==> src/rtl/arm_mem_pkg.sv <==
`default_nettype none
// +----------------------------------------------------------------------------+
// | Package  : arm_mem_pkg                                                     |
// | Brief    : Shared types and constants for the SRAM-backed memory stage.    |
// | Revision : 1.0                                                             |
// +----------------------------------------------------------------------------+
package arm_mem_pkg;

  localparam int unsigned MEM_BASE_DEFAULT = 1024;
  localparam int unsigned SRAM_DQ_W        = 16;

  typedef enum logic [1:0] {
    ST_IDLE = 2'd0,
    ST_LO   = 2'd1,
    ST_HI   = 2'd2,
    ST_DONE = 2'd3
  } mem_state_e;

  // Select the 16-bit half of a 32-bit word placed on the SRAM bus.
  function automatic logic [SRAM_DQ_W-1:0] half_sel(input logic hi, input logic [31:0] word);
    return hi ? word[31:16] : word[15:0];
  endfunction

endpackage
`default_nettype wire

==> src/rtl/sram_controller.sv <==
`default_nettype none
// +----------------------------------------------------------------------------+
// | Module   : sram_controller                                                 |
// | Brief    : 32-bit data-memory stage over a 16-bit async SRAM, two halves.  |
// | Revision : 1.0                                                             |
// +----------------------------------------------------------------------------+
module sram_controller
  import arm_mem_pkg::*;
#(
  parameter int unsigned MEM_BASE    = MEM_BASE_DEFAULT,
  parameter int unsigned SRAM_ADDR_W = 18,
  parameter int unsigned WAIT_CYCLES = 4
) (
  input  logic                   clk,
  input  logic                   rst,
  input  logic                   mem_read,
  input  logic                   mem_write,
  input  logic [31:0]            address,
  input  logic [31:0]            data,
  output logic [31:0]            mem_result,
  output logic                   ready,
  output logic [SRAM_ADDR_W-1:0] sram_addr,
  output logic [SRAM_DQ_W-1:0]   sram_dq_out,
  input  logic [SRAM_DQ_W-1:0]   sram_dq_in,
  output logic                   sram_dq_oe,
  output logic                   sram_we_n
);

  localparam int unsigned      CNT_W    = $clog2(WAIT_CYCLES + 1);
  localparam int unsigned      WORD_W   = SRAM_ADDR_W - 1;
  localparam logic [CNT_W-1:0] CNT_LAST = CNT_W'(WAIT_CYCLES - 1);

  mem_state_e             state_q, state_d;
  logic [CNT_W-1:0]       cnt_q, cnt_d;
  logic                   wr_q, wr_d;
  logic                   rd_q, rd_d;
  logic [WORD_W-1:0]      word_q, word_d;
  logic [31:0]            wdata_q, wdata_d;
  logic [31:0]            mem_result_q, mem_result_d;
  logic [SRAM_ADDR_W-1:0] sram_addr_q, sram_addr_d;
  logic [SRAM_DQ_W-1:0]   dq_out_q, dq_out_d;
  logic                   oe_q, oe_d;
  logic                   we_n_q, we_n_d;

  logic [31:0]            w_offset;
  logic [WORD_W-1:0]      w_word;
  logic                   w_req;
  logic                   w_last;
  logic                   w_half;

  assign w_offset = address - 32'(MEM_BASE);
  assign w_word   = WORD_W'(w_offset >> 2);
  assign w_req    = mem_read | mem_write;
  assign w_last   = (cnt_q == CNT_LAST);

  always_ff @(posedge clk) begin
    if (rst) begin
      state_q      <= ST_IDLE;
      cnt_q        <= '0;
      wr_q         <= 1'b0;
      rd_q         <= 1'b0;
      word_q       <= '0;
      wdata_q      <= '0;
      mem_result_q <= '0;
      sram_addr_q  <= '0;
      dq_out_q     <= '0;
      oe_q         <= 1'b0;
      we_n_q       <= 1'b1;
    end else begin
      state_q      <= state_d;
      cnt_q        <= cnt_d;
      wr_q         <= wr_d;
      rd_q         <= rd_d;
      word_q       <= word_d;
      wdata_q      <= wdata_d;
      mem_result_q <= mem_result_d;
      sram_addr_q  <= sram_addr_d;
      dq_out_q     <= dq_out_d;
      oe_q         <= oe_d;
      we_n_q       <= we_n_d;
    end
  end

  // The operation is latched at acceptance so a request dropped mid-access still completes.
  always_comb begin : p_next
    state_d      = state_q;
    cnt_d        = cnt_q;
    wr_d         = wr_q;
    rd_d         = rd_q;
    word_d       = word_q;
    wdata_d      = wdata_q;
    mem_result_d = mem_result_q;
    unique case (state_q)
      ST_IDLE: begin
        if (w_req) begin
          state_d = ST_LO;
          cnt_d   = '0;
          wr_d    = mem_write;
          rd_d    = mem_read & ~mem_write;
          word_d  = w_word;
          wdata_d = data;
        end
      end
      ST_LO: begin
        if (w_last) begin
          if (rd_q) mem_result_d[15:0] = sram_dq_in;
          state_d = ST_HI;
          cnt_d   = '0;
        end else begin
          cnt_d = cnt_q + CNT_W'(1);
        end
      end
      ST_HI: begin
        if (w_last) begin
          if (rd_q) mem_result_d[31:16] = sram_dq_in;
          state_d = ST_DONE;
          cnt_d   = '0;
        end else begin
          cnt_d = cnt_q + CNT_W'(1);
        end
      end
      ST_DONE: state_d = ST_IDLE;
      default: state_d = ST_IDLE;
    endcase
  end

  // Bus outputs are registered from the next state so they line up with the state they belong to;
  // we_n releases one cycle before the half ends, while address and data are still held.
  always_comb begin : p_out
    sram_addr_d = sram_addr_q;
    dq_out_d    = dq_out_q;
    oe_d        = 1'b0;
    we_n_d      = 1'b1;
    w_half      = (state_d == ST_HI);
    if ((state_d == ST_LO) || (state_d == ST_HI)) begin
      sram_addr_d = {word_d, w_half};
      if (wr_d) begin
        dq_out_d = half_sel(w_half, wdata_d);
        oe_d     = 1'b1;
        we_n_d   = (cnt_d == CNT_LAST);
      end
    end
  end

  assign ready       = (state_q == ST_DONE) | ((state_q == ST_IDLE) & ~w_req);
  assign mem_result  = mem_result_q;
  assign sram_addr   = sram_addr_q;
  assign sram_dq_out = dq_out_q;
  assign sram_dq_oe  = oe_q;
  assign sram_we_n   = we_n_q;

endmodule
`default_nettype wire
==> config.mk <==
export PLATFORM = ihp-sg13g2
export DESIGN_NAME = sram_controller
export DESIGN_NICKNAME = d
export VERILOG_FILES = /design/src/rtl/arm_mem_pkg.sv /design/src/rtl/sram_controller.sv
export SDC_FILE = /design/constraint.sdc
export NUM_CORES = 1
export LEC_CHECK = 0
export BUFFER_PORTS_ARGS = -buffer_cell sg13g2_buf_2
export CELL_PAD_IN_SITES_DETAIL_PLACEMENT = 1
export CELL_PAD_IN_SITES_GLOBAL_PLACEMENT = 1
export CORE_ASPECT_RATIO = 0.75
export CORE_UTILIZATION = 47
export CTS_CLUSTER_DIAMETER = 80
export DETAILED_ROUTE_END_ITERATION = 16
export PLACE_DENSITY = 0.9
export SYNTH_ARGS = -nofsm -noshare
export SYNTH_HDL_FRONTEND = slang
export SYNTH_SLANG_ARGS = --single-unit
==> constraint.sdc <==
create_clock -name clk -period 2.6 [get_ports clk]
set_input_delay 0.39 -clock clk [delete_from_list [all_inputs] [get_ports clk]]
set_output_delay 0.39 -clock clk [all_outputs]
set_load 0.05 [all_outputs]
==> run summary, run 1 <==
Worst setup path
* state_q[1]$_SDFF_PP0_ — RR Startpoint
* 8 — largest fanout on the critical path
* 840 ps — R2R Setup Slk
* register — sort of element at the end of the critical path
* register — type of origin of the critical path
* register to register — critical path start-end classification
* 2850 ps — Data required, critical path
* 7 — R2R depth
* 2010 ps — worst path arrival time
* sram_dq_out[8]$_SDFFE_PP0P_ — reg2reg end

Pwr
* 0.00104 W — Net Sw Power
* 18.1% — switching share of power
* 522 nW — static leakage power
* 44.9% — Clock power frac
* 0.00469 W — cell-internal power
* 7.27 mV — Peak VDD IR
* 7.3% — power share of the combinational group
* 47.8% — part of the power in registers
* 401 nW/um^2 — Pwr Density

Route
* 0 — Routed Antenna Nets
* 25300 um — Routed WL
* 0 — DR DRC count
* 550 um — detailed-routed wire length on Metal4
* 5001 — total via count in the routed design
* 9910 um — routed length on Metal3
* 4 — First-pass DRT Iterations
* 14900 um — Metal2 routed wirelength after detailed routing
* 287 — number of DRC markers in iteration 0
* 28.1 um — Routed wire per std cell
* 5.54 — via/cell ratio

Timing
* 0 ps — post-route setup TNS
* 0 — max-slew violations
* false — unrepaired setup endpoints after global routing
* 432 ps — Tightest Pin Transition
* 6.24 ps — worst-case clock skew
* 67.7% — post-route clock period utilization
* 205 ps — tightest hold margin
* 82.8% — worst rel slew slack
* 568 MHz — Max Clk Rate
* 0 — setup violation total in the final timing report
* 1760 ps — time the worst path needs with I/O delays and setup
* 1 — pins over their fanout limit
* 0 — number of hold violations in the final report

Min path
* 3 — cell depth of the worst hold path
* sram_dq_in[14] — hold wc startpoint
* input pin to register — classification of the worst-slack hold path
* mem_result[14]$_SDFFE_PP0P_ — worst hold endpoint

Status
* fanout limit — violations in the final reports
* finished with violations — run status

CTS
* buf_8 — cell at the root of the clock tree
* done — clock tree from TritonCTS
* 3 — Max Buffers Root-to-Sink
* 0 — Setup Fix Bufs, Post-CTS
* 5 — maximum level of the CTS H-tree
* 20 ps — clock slew at the register clock pins of the worst setup and hold paths
* 0 — post-cts resize count
* 370 ps — source-to-sink clock delay at the later pin of the worst-skew pair
* 124 — TritonCTS Sinks
* 0 — number of buffers inserted for hold repair after clock tree synthesis
* 49 — total clock buffers created by CTS

Logic synthesis
* dfrbpq_1 — cell type with the highest aggregate area in the netlist
* 582 — cell count after synthesis
* 37 — number of different library cells in the post-synthesis netlist
* 11000 sq um — area of the mapped netlist
* 18.9 sq um — mean instance size in the synthesized netlist
* 55.4% — sequential element share of the synthesized area
* 55.4% — Yosys top cell area share
* dfrbpq_1 (55%), nand2_1 (9.9%), a21oi_1 (5.8%), mux4_1 (5.6%), o21ai_1 (2.6%) — cells taking the most area after synthesis
* 124 — number of flip-flops and latches in the synthesized netlist
* 1 — yosys warns

GRT
* 5410 — via count of the first global-routing pass
* 9.65% — Total GRT Usage
* 0 — initial antenna violation count
* 0 — Congestion Overflow GR
* 17 — maximum number of pins on one net before global-route repair
* 39100 um — first-pass GRT wire length

Placement
* 137 — PortBufs
* 0.513 — Final Wtd Congestion
* 18700 um — Detail Placement HPWL

Die
* 48.5% — initial cell density of the core
* 211 um — DIE WIDTH
* 167 um — die height
* 0 — tapcell count
* 35400 sq um — DIE AREA
* 22600 sq um — core footprint
* 153 — number of top-level design ports
* 34 — number of placement rows

Finish
* nand2_1 (150), buf_2 (137), dfrbpq_1 (124), tiehi (124), a21oi_1 (70) — leading cell types in the layout, fill and taps excluded
* 24.3% — ratio of cells with drive above 1 in the final layout
* 30.0% — signed area change from the synthesized netlist to the final layout
* 0 — diode count
* 984 — Nets
* nand2_1 — most frequent standard cell in the layout excluding fill and tap cells

Job
* 0 — max-cap viol count

[worst max-delay path, cell delays in order (launching register included)]
cell and delay (ps):
dfrbpq_1 250, nor2_2 190, and2_1 250, buf_1 250, buf_1 270, mux4_1 310
nand2_1 70, o21ai_1 50
[state kept, by name (all words and copies together), names as in the netlist, 2 cells and up]
| register | flops |
|---|---|
| wdata_q | 32 |
| sram_dq_out | 16 |
| state_q | 2 |
| word_q | 17 |
| mem_result | 32 |
| cnt_q | 3 |
| sram_addr | 18 |
[kinds of logic after synthesis]
| kind of cell | count (synthesis) | share of synthesized area (%) |
|---|---|---|
| other | 1 | 0.0661 |
| buffers and inverters | 71 | 8.12 |
| and+or+nand+nor | 239 | 18.0 |
| muxes | 32 | 8.37 |
| xor gates and xnor gates | 6 | 0.794 |
| DFF | 124 | 55.4 |
| AOI/OAI and AO/OA | 109 | 9.28 |
[worst max-delay path by stage]
stage	from	end	cells past startpoint
2_1_floorplan	mem_read	ready	4
3_3_place_gp	mem_write	sram_dq_out[9]$_SDFFE_PP0P_	8
3_5_place_dp	mem_write	sram_dq_out[9]$_SDFFE_PP0P_	8
4_1_cts	state_q[1]$_SDFF_PP0_	sram_dq_out[8]$_SDFFE_PP0P_	7
5_1_grt	state_q[1]$_SDFF_PP0_	sram_dq_out[8]$_SDFFE_PP0P_	7
6_report	state_q[1]$_SDFF_PP0_	sram_dq_out[8]$_SDFFE_PP0P_	7
[power by group through the flow]
stage	combinational, W	sequential [W]	clock, W
2_1_floorplan	0.000252	0.00281	0
3_3_place_gp	0.000392	0.00275	0
3_5_place_dp	0.000409	0.00275	0
4_1_cts	0.000418	0.00274	0.00258
5_1_grt	0.000458	0.00274	0.00269
6_report	0.000420	0.00274	0.00257
[per-stage QoR]
step / instance area [sq um] / util [%] / instances / worst slack (ps) / power, W
2_1_floorplan: 11900 / - / 705 / 1300 / 0.00306
3_3_place_gp: 12700 / 56.3 / 849 / 827 / 0.00314
3_5_place_dp: 12700 / 56.3 / 849 / 764 / 0.00316
4_1_cts: 14300 / 63.0 / 902 / 840 / 0.00574
5_1_grt: 14300 / 63.0 / 902 / 709 / 0.00589
6_report: 14300 / 63.0 / 902 / 841 / 0.00572
[Yosys cell counts, drive strengths merged]
| cell type | number |
|---|---|
| or2 | 4 |
| tiehi | 1 |
| a21oi | 73 |
| and4 | 1 |
| nand2 | 152 |
| nor3 | 15 |
| nand3b | 2 |
| nor2b | 8 |
| nand3 | 7 |
| o21ai | 32 |
| a221oi | 1 |
| nor2 | 28 |
| nand2b | 5 |
| xnor2 | 4 |
| inv | 27 |
| a22oi | 2 |
| dfrbpq | 124 |
| or3 | 3 |
| mux4 | 16 |
| or4 | 1 |
| buf | 44 |
| mux2 | 16 |
| and2 | 13 |
| xor2 | 2 |
| a21o | 1 |
[area by class of cell]
class                      instances  area, sq um
clock inverter                     4         21.8
sequential                       124         6070
timing repair buffer             188         1610
tie                              124          900
fill                            1466         8380
inverter                          27          147
multi-input combinational        386         4000
clock buffer                      49         1500
[routing by layer]
layer	vias up	global-route usage (%)	share of wire [%]
Metal5	-	0	0.032
Metal3	103	13.5	39
Metal4	2	0.0625	2.2
Metal1	2559	-	-
Metal2	2337	26.5	59
Power figures use the tool's default switching activity.
==> inputs of run 2 (changes only) <==
--- a/config.mk
+++ b/config.mk
@@ -9,10 +9,10 @@
 export CELL_PAD_IN_SITES_DETAIL_PLACEMENT = 1
 export CELL_PAD_IN_SITES_GLOBAL_PLACEMENT = 1
 export CORE_ASPECT_RATIO = 0.75
-export CORE_UTILIZATION = 47
+export CORE_UTILIZATION = 44
 export CTS_CLUSTER_DIAMETER = 80
 export DETAILED_ROUTE_END_ITERATION = 16
-export PLACE_DENSITY = 0.9
+export PLACE_DENSITY = 0.85
 export SYNTH_ARGS = -nofsm -noshare
 export SYNTH_HDL_FRONTEND = slang
 export SYNTH_SLANG_ARGS = --single-unit
==> constraint.sdc (replaced) <==
create_clock -name clk -period 1.8 [get_ports clk]
set_input_delay 0.27 -clock clk [delete_from_list [all_inputs] [get_ports clk]]
set_output_delay 0.27 -clock clk [all_outputs]
set_load 0.05 [all_outputs]
==> run summary, run 2 (synthesized netlist as in run 1, its figures left out) <==
Die
* 37300 sq um — DIE AREA
* 0 — tapcell count
* 24100 sq um — core footprint
* 45.6% — initial cell density of the core
* 217 um — DIE WIDTH
* 153 — number of top-level design ports
* 172 um — die height
* 35 — number of placement rows

Finish
* 1563 — filler cell count
* 990 — Nets
* 908 — post-layout instance count excluding filler cells
* nand2_1 — most frequent standard cell in the layout excluding fill and tap cells
* 0 — diode count
* 4000 sq um — combined area of the multi-input logic cells
* 30.5% — signed area change from the synthesized netlist to the final layout
* nand2_1 (150), buf_2 (142), dfrbpq_1 (124), tiehi (124), a21oi_1 (70) — leading cell types in the layout, fill and taps excluded
* 24.8% — ratio of cells with drive above 1 in the final layout
* 6070 sq um — area of all sequential standard cells
* 14300 sq um — area of all placed cells without fillers

CTS
* 49 — total clock buffers created by CTS
* 0 — number of buffers inserted for hold repair after clock tree synthesis
* 370 ps — source-to-sink clock delay at the later pin of the worst-skew pair
* 0 — post-cts resize count
* done — clock tree from TritonCTS
* 5 — maximum level of the CTS H-tree
* buf_8 — cell at the root of the clock tree
* 3 — Max Buffers Root-to-Sink
* 124 — TritonCTS Sinks
* 20 ps — clock slew at the register clock pins of the worst setup and hold paths
* 0 — Setup Fix Bufs, Post-CTS

Route
* 0 — Routed Antenna Nets
* 26.5 um — Routed wire per std cell
* 5.33 — via/cell ratio
* 24100 um — Routed WL
* 0 — DR DRC count
* 173 — number of DRC markers in iteration 0
* 4 — First-pass DRT Iterations
* 4838 — total via count in the routed design

Timing
* 0 — setup violation total in the final timing report
* 86.4 ps — tightest hold margin
* 0 — max-slew violations
* 85.9% — worst rel slew slack
* 7.44 ps — worst-case clock skew
* 0 — number of hold violations in the final report
* 1570 ps — time the worst path needs with I/O delays and setup
* 87.1% — post-route clock period utilization
* 638 MHz — Max Clk Rate
* 1 — pins over their fanout limit
* false — unrepaired setup endpoints after global routing
* 0 ps — post-route setup TNS
* 354 ps — Tightest Pin Transition

Worst setup path
* state_q[1]$_SDFF_PP0_ — RR Startpoint
* register — type of origin of the critical path
* 1300 ps — worst path arrival time
* state_q[1]$_SDFF_PP0_ — Worst setup startpoint
* 1530 ps — Data required, critical path
* nor2_2 -> nor2b_1 -> a21o_1 -> buf_2 — series of cell instances along the critical path
* register to primary output — critical path start-end classification
* 250 ps — Slowest Stage Delay on Critical Path
* primary output — sort of element at the end of the critical path
* dfrbpq_1 — cell type of the slowest stage on the worst timing path
* 8 — largest fanout on the critical path

GRT
* 0 — initial antenna violation count
* 37500 um — first-pass GRT wire length
* 5378 — via count of the first global-routing pass
* 0 — Congestion Overflow GR
* 17 — maximum number of pins on one net before global-route repair
* 8.76% — Total GRT Usage

Pwr
* 576 nW/um^2 — Pwr Density
* 615 nW — static leakage power
* 7.97 mV — Peak VDD IR

Min path
* sram_dq_in[11] — hold wc startpoint
* input pin to register — classification of the worst-slack hold path

Job
* 0 — max-cap viol count

Placement
* 0.529 — Final Wtd Congestion
* 137 — PortBufs
* 12800 sq um — placed inst area
* 18700 um — Detail Placement HPWL
* 855 — number of cells after detailed placement

Status
* fanout limit — violations in the final reports
* finished with violations — run status

==> run 2: cell count changes in the layout (fill, tap and decap cells not counted) <==
cell   previous run  this run
buf_4             0         1
buf_2           137       142
==> run 2: cell type report <==
| class | count | share of cell area [%] |
|---|---|---|
| Inverter | 27 | 1.03 |
| Tie cell | 124 | 6.28 |
| Multi-Input combinational cell | 386 | 27.9 |
| Timing Repair Buffer | 194 | 11.7 |
| Clock inverter | 4 | 0.152 |
| Sequential cell | 124 | 42.4 |
| Clock buffer | 49 | 10.5 |
==> run 2: final timing paths <==
| check | depth (start not counted) | endpoint | slack, ps |
|---|---|---|---|
| worst max-delay path | 4 | ready | 230 |
| worst min register to register | 1 | cnt_q[2]$_SDFF_PP0_ | 290 |
| worst max register to register | 7 | sram_dq_out[8]$_SDFFE_PP0P_ | 270 |
| worst min-delay path | 3 | mem_result[11]$_SDFFE_PP0P_ | 90 |
==> run 2: power breakdown <==
part           total, W  switching [W]  internal [W]
combinational  0.000608       0.000371      0.000237
sequential      0.00395      0.0000449       0.00391
clock           0.00369        0.00106       0.00263
==> run 2: per-layer routing <==
layer	up-vias	track usage [%]	routed length, um
Metal5	-	0	0
Metal4	0	0	230
Metal3	51	12.7	9700
Metal2	2210	23.8	14100
Metal1	2577	-	-
==> run 2: critical path, delay by kind of cell, from the launching register on <==
family | cells | cell delay (ps)
AO/OA/AOI/OAI | 1 | 140
buffers and inverters | 1 | 160
AND/OR/NAND/NOR | 2 | 380
flip-flops | 1 | 250
==> run 2: through the flow <==
| stage | util [%] | worst slack, ps | total power, W |
|---|---|---|---|
| after CTS | 59.5 | 232 | 0.00829 |
| after global placement | 53.2 | 337 | 0.00455 |
| after detailed placement | 53.2 | 307 | 0.00458 |
| after floorplan | - | 625 | 0.00442 |
| after global routing | 59.5 | 149 | 0.00850 |
| final | 59.5 | 233 | 0.00825 |
